### config.mk
export PLATFORM = ihp-sg13g2
export DESIGN_NAME = meas_sequencer
export DESIGN_NICKNAME = d
export VERILOG_FILES = /design/src/rtl/meas_sequencer.sv
export SDC_FILE = /design/constraint.sdc
export NUM_CORES = 1
export LEC_CHECK = 0
export BUFFER_PORTS_ARGS = -buffer_cell sg13g2_buf_1
export CORE_UTILIZATION = 45
export CTS_CLUSTER_SIZE = 7
export DETAILED_ROUTE_END_ITERATION = 10
export PLACE_DENSITY = 0.76
export SETUP_SLACK_MARGIN = 0.4
export SYNTH_ARGS = -nofsm -noshare
export SYNTH_HDL_FRONTEND = slang
export SYNTH_SLANG_ARGS = --single-unit
### constraint.sdc
create_clock -name clk -period 1.67 [get_ports clk]
set_input_delay 0.167 -clock clk [delete_from_list [all_inputs] [get_ports clk]]
set_output_delay 0.167 -clock clk [all_outputs]
set_load 0.05 [all_outputs]
### src/rtl/meas_sequencer.sv
// Multi-channel measurement sequencer: runs a frequency or interval measurement,
// then hands the result to the transmit engine, once or continuously until abort.
`timescale 1ns/1ps
module meas_sequencer #(
  parameter int NCH       = 4,
  parameter int CHW       = $clog2(NCH),
  parameter int TO_CYCLES = 1000000,
  parameter int RUNW      = 16
) (
  input  logic            clk,
  input  logic            rst,
  input  logic            cmd_valid,
  output logic            cmd_ready,
  input  logic [1:0]      cmd_op,
  input  logic [CHW-1:0]  cmd_ch,
  input  logic            cmd_cont,
  input  logic            abort,
  output logic            f_start,
  input  logic            f_busy,
  output logic            t_start,
  input  logic            t_busy,
  output logic            c_start,
  input  logic            c_busy,
  output logic [CHW-1:0]  sel_a,
  output logic [CHW-1:0]  sel_b,
  output logic [1:0]      mode,
  output logic            done,
  output logic [1:0]      err,
  output logic [RUNW-1:0] runs
);

  typedef enum logic [2:0] {
    S_IDLE, S_M_START, S_M_ACK, S_M_WAIT, S_C_START, S_C_ACK, S_C_WAIT
  } state_t;

  localparam int TOW = $clog2(TO_CYCLES);
  localparam logic [1:0] ERR_NONE    = 2'b00;
  localparam logic [1:0] ERR_ILLEGAL = 2'b01;
  localparam logic [1:0] ERR_TIMEOUT = 2'b10;
  localparam logic [1:0] ERR_ABORT   = 2'b11;

  state_t         state, state_next;
  logic [TOW-1:0] to_cnt;
  logic           cont;
  logic [1:0]     err_next;
  logic           run_done;
  logic           illegal, meas_busy, waiting, to_hit;
  logic [CHW:0]   ch_inc;
  logic [CHW-1:0] ch_next;

  // Channel index may exceed NCH-1 only when NCH is not a power of two.
  assign illegal   = (cmd_op == 2'b11) || ({1'b0, cmd_ch} >= (CHW+1)'(NCH));
  assign ch_inc    = {1'b0, cmd_ch} + (CHW+1)'(1);
  assign ch_next   = (ch_inc >= (CHW+1)'(NCH)) ? CHW'(ch_inc - (CHW+1)'(NCH))
                                               : ch_inc[CHW-1:0];
  assign meas_busy = (mode == 2'b00) ? f_busy : t_busy;
  assign waiting   = (state == S_M_ACK) || (state == S_M_WAIT) ||
                     (state == S_C_ACK) || (state == S_C_WAIT);
  assign to_hit    = (to_cnt == TOW'(TO_CYCLES - 1));

  assign cmd_ready = (state == S_IDLE);
  assign f_start   = (state == S_M_START) && (mode == 2'b00);
  assign t_start   = (state == S_M_START) && (mode != 2'b00);
  assign c_start   = (state == S_C_START);
  assign done      = run_done && !rst;

  // NOTE: every signal gets a default before the case so no path leaves it
  // unassigned; a missing default here would infer a latch.
  always_comb begin
    state_next = state;
    err_next   = err;
    run_done   = 1'b0;
    case (state)
      S_IDLE: if (cmd_valid) begin
        err_next   = illegal ? ERR_ILLEGAL : ERR_NONE;
        state_next = illegal ? S_IDLE : S_M_START;
      end
      S_M_START: state_next = S_M_ACK;
      S_M_ACK:
        if (meas_busy)   state_next = S_M_WAIT;
        else if (to_hit) begin state_next = S_IDLE; err_next = ERR_TIMEOUT; end
      S_M_WAIT:
        if (!meas_busy)  state_next = S_C_START;
        else if (to_hit) begin state_next = S_IDLE; err_next = ERR_TIMEOUT; end
      S_C_START: state_next = S_C_ACK;
      S_C_ACK:
        if (c_busy)      state_next = S_C_WAIT;
        else if (to_hit) begin state_next = S_IDLE; err_next = ERR_TIMEOUT; end
      S_C_WAIT:
        if (!c_busy) begin
          run_done   = 1'b1;
          state_next = cont ? S_M_START : S_IDLE;
        end else if (to_hit) begin
          state_next = S_IDLE;
          err_next   = ERR_TIMEOUT;
        end
      default: state_next = S_IDLE;
    endcase
    // Abort outranks both the awaited busy edge and the timeout.
    if (abort && (state != S_IDLE)) begin
      state_next = S_IDLE;
      err_next   = ERR_ABORT;
      run_done   = 1'b0;
    end
  end

  // NOTE: state is updated with non-blocking assignments so every register
  // samples the pre-edge values regardless of statement order.
  always_ff @(posedge clk) begin
    if (rst) begin
      state  <= S_IDLE;
      to_cnt <= '0;
      cont   <= 1'b0;
      sel_a  <= '0;
      sel_b  <= '0;
      mode   <= 2'b00;
      err    <= ERR_NONE;
      runs   <= '0;
    end else begin
      state <= state_next;
      err   <= err_next;
      if (state_next != state) to_cnt <= '0;
      else if (waiting)        to_cnt <= to_cnt + TOW'(1);
      if ((state == S_IDLE) && cmd_valid) begin
        mode  <= cmd_op;
        sel_a <= cmd_ch;
        sel_b <= ch_next;
        cont  <= cmd_cont;
        runs  <= '0;
      end else if (run_done && (runs != {RUNW{1'b1}})) begin
        runs <= runs + RUNW'(1);
      end
    end
  end

endmodule

After elaboration in Yosys (flattened, before gate mapping)
Cells that the tools add are included.
{"block": "word_totals", "regBits": 48, "latchBits": 0, "ram_bits": 0, "rom_bits": 0, "in_bits": 12, "mem_count": 0}
{"block": "classes", "add_sub_neg": 4, "n_mul": 0, "div_mod_pow": 0, "magnitude_cmp": 1, "eq_ne": 15, "n_shift": 0, "n_mux": 24, "bitwise_logic": 0, "reduce_logical": 18}
{"cell": "3-bit two-way mux", "n": 7}
{"cell": "3-bit case mux with 7 select lines", "n": 1}
{"cell": "20-bit by 1-bit adder with 20-bit output (second input constant)", "n": 1}
{"cell": "20-bit equality test (second input constant)", "n": 1}
{"cell": "16-bit by 1-bit adder with 16-bit output (second input constant)", "n": 1}
{"cell": "2-bit two-way mux", "n": 8}
{"cell": "16-bit != test (second input constant)", "n": 1}
{"cell": "3-bit by 2-bit != test with 1-bit output (second input constant)", "n": 5}
{"cell": "2-bit case mux with 5 select lines", "n": 1}
{"cell": "3-bit equality test (second input constant)", "n": 3}
{"cell": "1-bit two-way mux", "n": 7}
{"cell": "3-bit by 2-bit equality test with 1-bit output (second input constant)", "n": 2}
{"cell": "1-bit logical AND", "n": 6}
{"cell": "6-bit AND reduction", "n": 1}
{"cell": "6-bit nonzero test", "n": 1}
{"cell": "2-bit OR reduction", "n": 2}
{"cell": "2-bit by 1-bit adder with 3-bit output (second input constant)", "n": 1}
{"cell": "3-bit by 1-bit equality test with 1-bit output (second input constant)", "n": 1}
{"cell": "3-bit >= comparator (second input constant)", "n": 1}
{"cell": "3-bit zero test", "n": 1}
{"cell": "1-bit logical OR", "n": 3}
{"cell": "3-bit != test", "n": 1}
{"cell": "3-bit nonzero test", "n": 1}
{"cell": "2-bit equality test (second input constant)", "n": 1}
{"cell": "other kinds (4)", "n": 4}

Logic depth before layout (Yosys ltp)
Gate-level depths: netlist of run 1.
{"block": "logic_depth", "ltp_word": 7, "mapped_depth": 8}

Worst setup path before layout of run 1
Ideal clock, no wire load.
{"block": "synth_path", "path_type": "reg-to-reg", "from": "reg state[1]", "to": "reg runs[10]", "setup_time_ps": 120, "t_arrival_ps": 1332, "t_required_ps": 1550, "setup_slack_ps": 218, "stages_incl_launch_ff": 9, "path_buffers": 2, "period_less_slack_ps": 1452, "cell_sequence": "dfrbpq_1 -> inv_2 -> nand2_1 -> nor2_1 -> nand2_1 -> nand2b_1 -> buf_2 -> buf_2 -> nor2_1"}
{"block": "synth_between", "elab_cells_between_ends": 9, "classes_between": "eq/ne (1); mux (2); reduce/logical (6)"}
{"item": "start, declared", "line": "42", "rtl": "state_t state, state_next;"}
{"item": "start signal, assigned", "line": "120", "rtl": "state <= state_next;"}
{"item": "3-bit zero test"}
{"item": "via cmd_ready", "line": "13", "rtl": "output logic cmd_ready,"}
{"item": "1-bit logical AND", "line": "124", "rtl": "if ((state == S_IDLE) && cmd_valid) begin"}
{"item": "2-bit OR reduction (no line)"}
{"item": "end signal, assigned", "line": "131", "rtl": "runs <= runs + RUNW'(1);"}
{"item": "end, declared", "line": "29", "rtl": "output logic [RUNW-1:0] runs"}
The timed path passes the listed nets, and every way through them passes these cells.
A chain may end at the register's enable or synchronous reset.

Worst setup path after layout of run 1
{"block": "layout_path", "from": "reg to_cnt[3]", "to": "reg to_cnt[13]"}
{"block": "layout_between", "elab_chain_cells": 7, "elab_cells_between_ends": 11, "classes_between": "add/sub (1); eq/ne (2); mux (7); reduce/logical (1)"}
{"item": "start, declared", "line": "43", "rtl": "logic [TOW-1:0] to_cnt;"}
{"item": "start signal, assigned", "line": "123", "rtl": "else if (waiting) to_cnt <= to_cnt + TOW'(1);"}
{"item": "20-bit equality test", "line": "59", "rtl": "assign to_hit = (to_cnt == TOW'(TO_CYCLES - 1));"}
{"item": "3-bit two-way mux"}
{"item": "3-bit two-way mux, on equally long branches"}
{"item": "3-bit case mux with 7 select lines", "line": "73", "rtl": "case (state)"}
{"item": "3-bit two-way mux", "line": "100", "rtl": "if (abort && (state != S_IDLE)) begin"}
{"item": "3-bit != test", "line": "122", "rtl": "if (state_next != state) to_cnt <= '0;"}
{"item": "2-bit OR reduction (no line)"}
Parallel ways exist; a longest one is shown, timed or not.

==> run metrics, run 1 <==
Metal3 wire len 3703 um; count leader, synth nor2_1; slowest cell on the critical path dfrbpq_2; YS warnings 1; area growth from synthesis to layout 28.03%; CP endpoint to_cnt[13]$_SDFFE_PP0P_; critical path required time around 1.8 ns; WL per Instance 20.75 um; Worst-path clk slew 0.05 ns; core area 0.01058 mm^2; Tcrit/Tclk final 0.7886; CTS tree done; post-synthesis register bit count 48; CTS Buffer Depth 2; IO buf count 40; TritonCTS Buffers 9; sequential area share after synthesis 0.4805; All-Layer GR Usage 0.06546; Hold WC Path Type in2reg; Netlist cell types 32; Most common cell on crit path buf_1; Post-DP HPWL around 6600 um; worst r2r dst to_cnt[13]$_SDFFE_PP0P_; NumNets Final 460; status complete, no violations; Finished Cell Area approximately 0.0063 mm^2; Synth top area share 0.4805; antenna-violating nets left 0; crit path from to_cnt[3]$_SDFFE_PP0P_; row cnt 27; IO Pins 41; crit path cell chain and4_2 > nand3_1 > buf_1 > nor3_2 > buf_1 > nand4_1 > xor2_1 > nor2_2; max-capacitance violation count 0; Post-Synthesis Cells 307; Final Hold Vio Count 0; Slew Limit Fails 0; setup repair after global routing missed its margin yes; clock sink count 48; via count 2517; H-tree depth 3; Metal2 Wirelength between 5000 and 6000 um; tap cells 0; max-fanout violation count 0; vias in the first global route approximately 2400; crit path DAT 1.43 ns; Iteration-0 DRC Markers about 140; clk_skew 0.006140 ns; Worst-Margin Slew 0.2423 ns; CP Max Fanout 7; cts hold-fix bufs 0; delay-heaviest family, CP simple AND/OR/NAND/NOR gates; DRT Pass-1 Iters 4; setup violators final 0; routability cong. 0.5401; critical path class reg2reg; GRT overflow 0; ys flop type dfrbpq_1; CP max stage delay 0.21 ns; clock root cell buf_4; Syn Area/Cell between 15 and 20 um^2; worst vdd ir about 3800 uV; nature of the critical path startpoint register; stages on the worst setup path 8; Design Power roughly 2400 uW; DRT Wirelength ~9400 um; flop-to-flop setup slack 0.35 ns; mux share of post-synthesis cell area 0.01112; initial antenna violation count 0; simple-gate portion of the synthesized area 0.3096; critical path endpoint category register; fin cells about 450; xor and xnor fraction of the mapped netlist area 0.1068; post-placement cell count 396; Synth area leader dfrbpq_1; largest family of logic cells by synthesized area simple AND/OR/NAND/NOR gates; Compound-Gate Fraction of Synth Area 0.05671; drt via density 5.556; Post-Synthesis Cell Area around 0.005 mm^2; Worst Slack Setup Final about 0.35 ns; initial core utilization 0.4624; Metal4 WL 456 um; die area 0.01940 mm^2; fillers 603; Area after DPL 0.005532 mm^2; Antenna Cells 0; r2r worst-path depth 8; Synth area leaders dfrbpq_1 48%, nor2_1 8.0%, xor2_1 6.8%, nand2_1 4.4%, xnor2_1 3.9%; Lkg Pwr about 0.29 uW; worst skew pair latency 0.23 ns; drt drc 0; Worst slew margin 0.9034; pwr dens 387.3 mW/mm^2; upper clock frequency limit 759.3 MHz; share of cells above drive strength 1 0.1832; largest net degree at the start of global routing 9; pre-CTS setup slack about 0.25 ns; final worst path period need around 1.3 ns; Die W 139.3 um; setup TNS 0 ns; Buf/Inv on CP 2; global-route wire length before repair ~14000 um; Worst R2R Start to_cnt[3]$_SDFFE_PP0P_; Synth top cells by count 54 x nor2_1, 48 x dfrbpq_1, 30 x nand2_1; die height between 100 and 150 um
-- kinds of logic after synthesis --
kind of cell | Yosys count
flops | 48
compound gates | 27
mux | 3
other cells | 1
simple gates | 170
buf+inv | 22
xor+xnor | 36
-- state kept, by name (all words and copies together), names as in the netlist --
name	count
cont	1
err	2
mode	2
runs	16
sel_a	2
sel_b	2
state	3
to_cnt	20
-- power by group --
group	internal, uW	switching, uW	total [uW]
Clock	245	265	511
Combinational	106	200	306
Sequential	1590	15.9	1610
Total	1940	482	2430
-- how the worst min path moves through the flow --
stage	cells past startpoint	startpoint	slack [ns]	end
floorplan	2	cmd_cont	0.27	cont$_SDFFE_PP0P_
global placement	2	err[1]$_SDFFE_PP0P_	0.28	err[1]$_SDFFE_PP0P_
detailed placement	2	err[1]$_SDFFE_PP0P_	0.29	err[1]$_SDFFE_PP0P_
CTS	3	cmd_cont	0.11	cont$_SDFFE_PP0P_
global route	3	cmd_cont	0.10	cont$_SDFFE_PP0P_
finish	3	cmd_cont	0.12	cont$_SDFFE_PP0P_
-- placed cells by master, fill, tap and decap left out, types with 6 or more instances in the layout --
cell type,synthesis,routed
buf_1,2,84
a21oi_1,13,12
dfrbpq_1,48,29
and2_1,7,7
buf_2,6,9
nand4_1,16,16
xnor2_1,13,13
xor2_1,23,23
nand3_1,14,14
buf_4,0,12
dfrbpq_2,0,19
inv_1,12,11
nor2b_1,6,6
nor2_1,54,39
o21ai_1,6,6
nor2_2,3,18
tiehi,1,48
nand2_1,30,25
-- tightest hold or removal path: cells and delay by family --
| kind | cells | cell delay (ns) |
|---|---|---|
| simple gates | 1 | 0.03 |
| buf+inv | 1 | 0.05 |
| compound gates | 1 | 0.06 |
-- repair_timing --
item	4_1_cts	5_1_grt
endpoints found under the setup margin	43	45
pin swaps	21	32
resized for setup	33	35
setup buffers	20	21
-- layer usage --
metal	global-route usage	vias up	share of wire
Metal4	0.002894	0	0.049
Metal1	-	1322	-
Metal2	0.1770	1114	0.56
Metal3	0.09304	81	0.39
Metal5	0	-	0
-- stage by stage --
step	util	hold WS (ns)
finish	0.5921	0.1154
global route	0.5921	0.1032
CTS	0.5626	0.1050
detailed placement	0.5228	0.2870
global placement	0.5228	0.2800
floorplan	-	0.2728
-- area by class of cell --
class                      count  area (um^2)  area share
clock buffer                  16        181.4     0.02896
inverter                      13        74.39     0.01187
multi-input combinational    236         2520      0.4023
sequential                    48         2386      0.3808
tie                           48        348.4     0.05560
timing repair buffer          92        754.8      0.1205
Note: power is estimated with default switching activity, not from simulation.
==> run 2: changes to the inputs <==
--- a/config.mk
+++ b/config.mk
@@ -9,7 +9,7 @@
 export CORE_UTILIZATION = 45
 export CTS_CLUSTER_SIZE = 7
 export DETAILED_ROUTE_END_ITERATION = 10
-export PLACE_DENSITY = 0.76
+export PLACE_DENSITY = 0.79
 export SETUP_SLACK_MARGIN = 0.4
 export SYNTH_ARGS = -nofsm -noshare
 export SYNTH_HDL_FRONTEND = slang
==> constraint.sdc (replaced) <==
create_clock -name clk -period 1.2 [get_ports clk]
set_input_delay 0.12 -clock clk [delete_from_list [all_inputs] [get_ports clk]]
set_output_delay 0.12 -clock clk [all_outputs]
set_load 0.05 [all_outputs]
==> run metrics, run 2 (synthesis results as in run 1) <==
fin cells 502 (was 453); fin util 0.6879 (was 0.5921); die area 0.01940 mm^2 (unchanged); GRT overflow 0 (unchanged); worst skew pair latency 0.23 ns (about the same); core area 0.01058 mm^2 (unchanged); fillers 471 (was 603); NumNets Final 510 (was 460); All-Layer GR Usage 0.07638 (was 0.06546); crit path cell chain and4_1 > and4_1 > buf_1 > and3_1 > a221oi_1 > nand4_1 > buf_4 > buf_8 > nor3_2 (was and4_2 > nand3_1 > buf_1 > nor3_2 > buf_1 > nand4_1 > xor2_1 > nor2_2); Worst slew margin 0.8894 (was 0.9034); failing checks setup timing; IO Pins 41 (unchanged); CTS Buffer Depth 2 (unchanged); antenna-violating nets left 0 (unchanged); worst vdd ir 6233 uV (was 3826 uV); clk_skew 0.009336 ns (was 0.006140 ns); most frequent cells in the layout 87 x buf_1, 48 x tiehi, 35 x nor2_2, 30 x buf_2, 26 x dfrbpq_1 (was 84 x buf_1, 48 x tiehi, 39 x nor2_1, 29 x dfrbpq_1, 25 x nand2_1); post-placement cell count 450 (was 396); Switching Share 0.2085 (was 0.1985); DRT Wirelength 11300 um (was 9398 um); CP Max Fanout 6 (was 7); Worst-path clk slew 0.05 ns (about the same); Metal4 WL 685 um (was 456 um); Pint 2826 uW (was 1945 uW); tap cells 0 (unchanged); largest net degree at the start of global routing 9 (unchanged); Antenna Cells 0 (unchanged); final worst path period need 1.335 ns (was 1.317 ns); Final Hold Vio Count 0 (unchanged); register share of total power 0.627 (was 0.663); slowest cell on the critical path and4_1 (was dfrbpq_2); row cnt 27 (unchanged); upper clock frequency limit 749.1 MHz (was 759.3 MHz); vias in the first global route 2773 (was 2412); WL per Instance 22.52 um (was 20.75 um); Largest register FFs 20 (unchanged); pwr dens 490.5 mW/mm^2 (was 387.3 mW/mm^2); critical path class reg2reg (unchanged); routability cong. 0.5125 (was 0.5401); Post-DP HPWL 7503 um (was 6604 um); area growth from synthesis to layout 48.76% (was 28.03%); Worst Slack Setup Final -0.1350 ns (was 0.3530 ns); Multi-input gate area 0.002669 mm^2 (was 0.002520 mm^2); Metal3 wire len 4470 um (was 3703 um); drt drc 0 (unchanged); critical path endpoint category register (unchanged); clock sink count 48 (unchanged); Most common cell on crit path and4_1 (was buf_1); drt via density 5.512 (was 5.556); Slew Limit Fails 0 (unchanged); Worst-Margin Slew 0.2774 ns (was 0.2423 ns); Die W 139.3 um (unchanged); commonest non-fill, non-tap cell in the layout buf_1 (unchanged); Area after DPL 0.006086 mm^2 (was 0.005532 mm^2); Clock power frac 0.199 (was 0.211); status finished, violations left (was complete, no violations); largest registers to_cnt: 20 flops, runs: 16 flops, state: 3 flops (unchanged); clock root cell buf_4 (unchanged); delay-heaviest family, CP simple AND/OR/NAND/NOR gates (unchanged); Tcrit/Tclk final 1.112 (was 0.7886); crit path DAT 1.46 ns (was 1.43 ns); DRT Pass-1 Iters 4 (unchanged); initial antenna violation count 0 (unchanged); CTS tree done (unchanged); Hold Slack 0.06951 ns (was 0.1154 ns); Net Switching 744.6 uW (was 481.5 uW); global-route wire length before repair 17110 um (was 14430 um); IO buf count 40 (unchanged); Buf/Inv on CP 3 (was 2); share of cells above drive strength 1 0.3367 (was 0.1832); setup repair after global routing missed its margin yes (unchanged); Reg area 0.002391 mm^2 (was 0.002386 mm^2); cts hold-fix bufs 0 (unchanged); nature of the critical path startpoint register (unchanged); max-capacitance violation count 0 (unchanged); H-tree depth 3 (unchanged); Largest Register to_cnt (unchanged); TritonCTS Buffers 9 (unchanged); max-fanout violation count 0 (unchanged); Metal2 Wirelength 6148 um (was 5238 um); critical path required time 1.32 ns (was 1.78 ns); Hold WC Path Type in2reg (unchanged); Iteration-0 DRC Markers 273 (was 141); Lkg Pwr 0.2636 uW (was 0.2894 uW); Finished Cell Area 0.007279 mm^2 (was 0.006265 mm^2); die height 139.3 um (unchanged); Combinational Power Share 0.174 (was 0.126); setup violators final 36 (was 0); via count 2767 (was 2517); CP max stage delay 0.20 ns (was 0.21 ns); initial core utilization 0.4624 (unchanged)
run 2: final timing paths:
kind,depth (start not counted),slack (ns),start,end
max,9,-0.13,to_cnt[18]$_SDFFE_PP0P_,to_cnt[0]$_SDFFE_PP0P_
max reg2reg,9,-0.13,to_cnt[18]$_SDFFE_PP0P_,to_cnt[0]$_SDFFE_PP0P_
min reg2reg,2,0.32,sel_a[0]$_SDFFE_PP0P_,sel_a[0]$_SDFFE_PP0P_
min,3,0.07,cmd_cont,cont$_SDFFE_PP0P_
run 2: area by class of cell:
cell class                 count  share of cell area
clock buffer                  15             0.02393
inverter                      13             0.01296
timing repair buffer         142              0.2201
tie                           48             0.04786
multi-input combinational    236              0.3667
sequential                    48              0.3285
run 2: timing repair:
item | 4_1_cts | 5_1_grt
setup buffers | 24 | 13
pin swaps | 33 | 20
endpoints found under the setup margin | 59 | 76
gates resized for setup | 88 | 60
hold endpoints to repair | 0 | 0
run 2: layer usage:
layer,global-route usage,part of all wire
Metal5,0,0
Metal4,0.004824,0.061
Metal3,0.1117,0.40
Metal2,0.2009,0.54
run 2: power by group through the flow:
| stage | logic [uW] | registers (uW) | clock network, uW |
|---|---|---|---|
| after floorplan | 240 | 2320 | 0 |
| after global placement | 395 | 2270 | 0 |
| after detailed placement | 401 | 2270 | 0 |
| after CTS | 553 | 2240 | 719 |
| after global routing | 661 | 2240 | 791 |
| final | 621 | 2240 | 711 |
run 2: metrics by stage:
stage / TNS [ns] / setup WS [ns] / power, uW
floorplan: -0.4364 / -0.03251 / 2556
finish: -3.253 / -0.1350 / 3571
CTS: -1.227 / -0.09101 / 3507
global route: -6.623 / -0.2640 / 3691
global placement: -0.2516 / -0.06357 / 2661
detailed placement: -1.215 / -0.1100 / 2668
run 2: worst reg2reg max path: cells and delay by family, from the launching register on:
family	cells	stage delay (ns)
buffers and inverters	3	0.31
and+or+nand+nor	5	0.62
AOI/OAI and AO/OA	1	0.10
DFF	1	0.19
==> run 3: changes to the inputs <==
--- a/config.mk
+++ b/config.mk
@@ -6,11 +6,12 @@
 export NUM_CORES = 1
 export LEC_CHECK = 0
 export BUFFER_PORTS_ARGS = -buffer_cell sg13g2_buf_1
-export CORE_UTILIZATION = 45
+export CORE_UTILIZATION = 49
 export CTS_CLUSTER_SIZE = 7
 export DETAILED_ROUTE_END_ITERATION = 10
-export PLACE_DENSITY = 0.79
+export PLACE_DENSITY = 0.84
 export SETUP_SLACK_MARGIN = 0.4
+export SKIP_LAST_GASP = 1
 export SYNTH_ARGS = -nofsm -noshare
 export SYNTH_HDL_FRONTEND = slang
 export SYNTH_SLANG_ARGS = --single-unit
==> run metrics, run 3 (synthesis results as in run 1) <==
status finished, violations left (unchanged); failing checks setup timing (unchanged); DRT Wirelength 11920 um (was 11300 um); CTS Buffer Depth 2 (unchanged); setup repair after global routing missed its margin yes (unchanged); max-capacitance violation count 0 (unchanged); flop-to-flop setup slack -0.15 ns (was -0.13 ns); Multi-input gate area 0.002640 mm^2 (was 0.002669 mm^2); die area 0.01821 mm^2 (was 0.01940 mm^2); CTS tree done (unchanged); fillers 402 (was 471); setup violators final 25 (was 36); Final Hold Vio Count 0 (unchanged); worst r2r dst to_cnt[9]$_SDFFE_PP0P_ (was to_cnt[0]$_SDFFE_PP0P_); Worst slew margin 0.9065 (was 0.8894); clk_skew 0.009929 ns (was 0.009336 ns); max-fanout violation count 0 (unchanged); area growth from synthesis to layout 43.27% (was 48.76%); tap cells 0 (unchanged); crit path DAT 1.46 ns (about the same); largest net degree at the start of global routing 9 (unchanged); global-route wire length before repair 17340 um (was 17110 um); Hold WC Path Type in2reg (unchanged); clock root cell buf_4 (unchanged); pwr dens 497.5 mW/mm^2 (was 490.5 mW/mm^2); Iteration-0 DRC Markers 210 (was 273); NumNets Final 503 (was 510); upper clock frequency limit 743.1 MHz (was 749.1 MHz); row cnt 26 (was 27); Die W 134.9 um (was 139.3 um); H-tree depth 3 (unchanged); IO Pins 41 (unchanged); register share of total power 0.642 (was 0.627); critical path class reg2reg (unchanged); TritonCTS Buffers 9 (unchanged); r2r worst-path depth 7 (was 9); Largest register FFs 20 (unchanged); routability cong. 0.5118 (was 0.5125); CP Max Fanout 6 (unchanged); Design Power 3488 uW (was 3571 uW); cell depth of the worst min-delay path 3 (unchanged); nature of the critical path startpoint register (unchanged); Slew Limit Fails 0 (unchanged); Worst Slack Setup Final -0.1458 ns (was -0.1350 ns); drt via density 5.885 (was 5.512); Worst-path clk slew 0.06 ns (was 0.05 ns); critical path required time 1.32 ns (about the same); antenna-violating nets left 0 (unchanged); worst vdd ir 5251 uV (was 6233 uV); initial core utilization 0.5011 (was 0.4624); Worst R2R Start to_cnt[2]$_SDFFE_PP0P_ (was to_cnt[18]$_SDFFE_PP0P_); initial antenna violation count 0 (unchanged); Clock power frac 0.196 (was 0.199); Reg area 0.002390 mm^2 (was 0.002391 mm^2); Worst-Margin Slew 0.2345 ns (was 0.2774 ns); worst skew pair latency 0.24 ns (was 0.23 ns); via count 2907 (was 2767); Net Switching 728.2 uW (was 744.6 uW); core area 0.009765 mm^2 (was 0.01058 mm^2); Antenna Cells 0 (unchanged); hold worst-path end cont$_SDFFE_PP0P_ (unchanged); Pint 2760 uW (was 2826 uW); most frequent cells in the layout 81 x buf_1, 48 x tiehi, 36 x buf_2, 29 x nor2_1, 28 x nor2_2 (was 87 x buf_1, 48 x tiehi, 35 x nor2_2, 30 x buf_2, 26 x dfrbpq_1); Combinational Power Share 0.162 (was 0.174); largest registers to_cnt: 20 flops, runs: 16 flops, state: 3 flops (unchanged); DRT Pass-1 Iters 5 (was 4); GRT overflow 0 (unchanged); hold path startpoint cmd_cont (unchanged); clock sink count 48 (unchanged); IO buf count 40 (unchanged); Switching Share 0.2088 (was 0.2085); drt drc 0 (unchanged); final worst path period need 1.346 ns (was 1.335 ns); Largest Register to_cnt (unchanged); WL per Instance 24.12 um (was 22.52 um); Lkg Pwr 0.2265 uW (was 0.2636 uW); Post-DP HPWL 7348 um (was 7503 um); share of cells above drive strength 1 0.3178 (was 0.3367); All-Layer GR Usage 0.08569 (was 0.07638); commonest non-fill, non-tap cell in the layout buf_1 (unchanged); die height 134.9 um (was 139.3 um); Tcrit/Tclk final 1.121 (was 1.112); vias in the first global route 2769 (was 2773); pre-CTS setup slack -0.1250 ns (was -0.1100 ns); critical path endpoint category register (unchanged)
[run 3: cell types whose count changed in the layout (fill, tap and decap cells not counted), sizes merged]
cell / previous run / this run
buf: 157 / 149
[run 3: through the flow]
| step | instances | TNS, ns | hold WS (ns) | cell area (um^2) | util |
|---|---|---|---|---|---|
| 6_report | 494 | -2.945 | 0.06839 | 7011 | 0.7179 |
| 3_5_place_dp | 447 | -2.095 | 0.2864 | 6042 | 0.6187 |
| 3_3_place_gp | 447 | -0.1047 | 0.2817 | 6042 | 0.6187 |
| 2_1_floorplan | 354 | -0.4364 | 0.2304 | 5401 | - |
| 4_1_cts | 482 | -1.102 | 0.05067 | 6624 | 0.6784 |
| 5_1_grt | 494 | -4.861 | 0.04466 | 7011 | 0.7179 |
[run 3: worst max-delay path: stages (launching register included)]
cell and delay (ns):
dfrbpq_2 0.20, and4_1 0.19, nand3_1 0.20, nor3_2 0.23
buf_1 0.12, nand3_1 0.11, xor2_1 0.13, nor2_2 0.06
[run 3: power by group through the flow]
stage | Clock, uW | Sequential, uW | Combinational, uW
2_1_floorplan | 0 | 2320 | 240
3_3_place_gp | 0 | 2270 | 379
3_5_place_dp | 0 | 2270 | 388
4_1_cts | 698 | 2240 | 460
5_1_grt | 773 | 2240 | 600
6_report | 684 | 2240 | 564
[run 3: repair_timing]
item | 4_1_cts | 5_1_grt
hold buffers | 0 | 0
pin swaps | 19 | 27
endpoints found under the setup margin | 60 | 74
setup buffers | 21 | 12
resized for setup | 50 | 77
[run 3: routing by layer]
metal | routed length (um) | global-route usage | vias to the layer above | part of all wire
Metal1 | - | - | 1405 | -
Metal2 | 6165 | 0.2234 | 1297 | 0.52
Metal3 | 4411 | 0.1186 | 201 | 0.37
Metal4 | 1326 | 0.01564 | 4 | 0.11
Metal5 | 14 | 0 | - | 0.0012
[run 3: how the worst max path moves through the flow]
stage,start,to,slack (ns),depth (start not counted)
3_5_place_dp,state[2]$_SDFF_PP0_,to_cnt[4]$_SDFFE_PP0P_,-0.13,7
6_report,to_cnt[2]$_SDFFE_PP0P_,to_cnt[9]$_SDFFE_PP0P_,-0.15,7
2_1_floorplan,mode[1]$_SDFFE_PP0P_,to_cnt[0]$_SDFFE_PP0P_,-0.03,7
5_1_grt,to_cnt[10]$_SDFFE_PP0P_,to_cnt[16]$_SDFFE_PP0P_,-0.21,6
4_1_cts,to_cnt[5]$_SDFFE_PP0P_,to_cnt[4]$_SDFFE_PP0P_,-0.07,9
3_3_place_gp,to_cnt[18]$_SDFFE_PP0P_,err[0]$_SDFFE_PP0P_,-0.06,6
[run 3: layout make-up]
class | instances | area share
tie | 48 | 0.04969
sequential | 48 | 0.3408
timing repair buffer | 135 | 0.1962
inverter | 13 | 0.01294
clock buffer | 14 | 0.02381
multi-input combinational | 236 | 0.3766
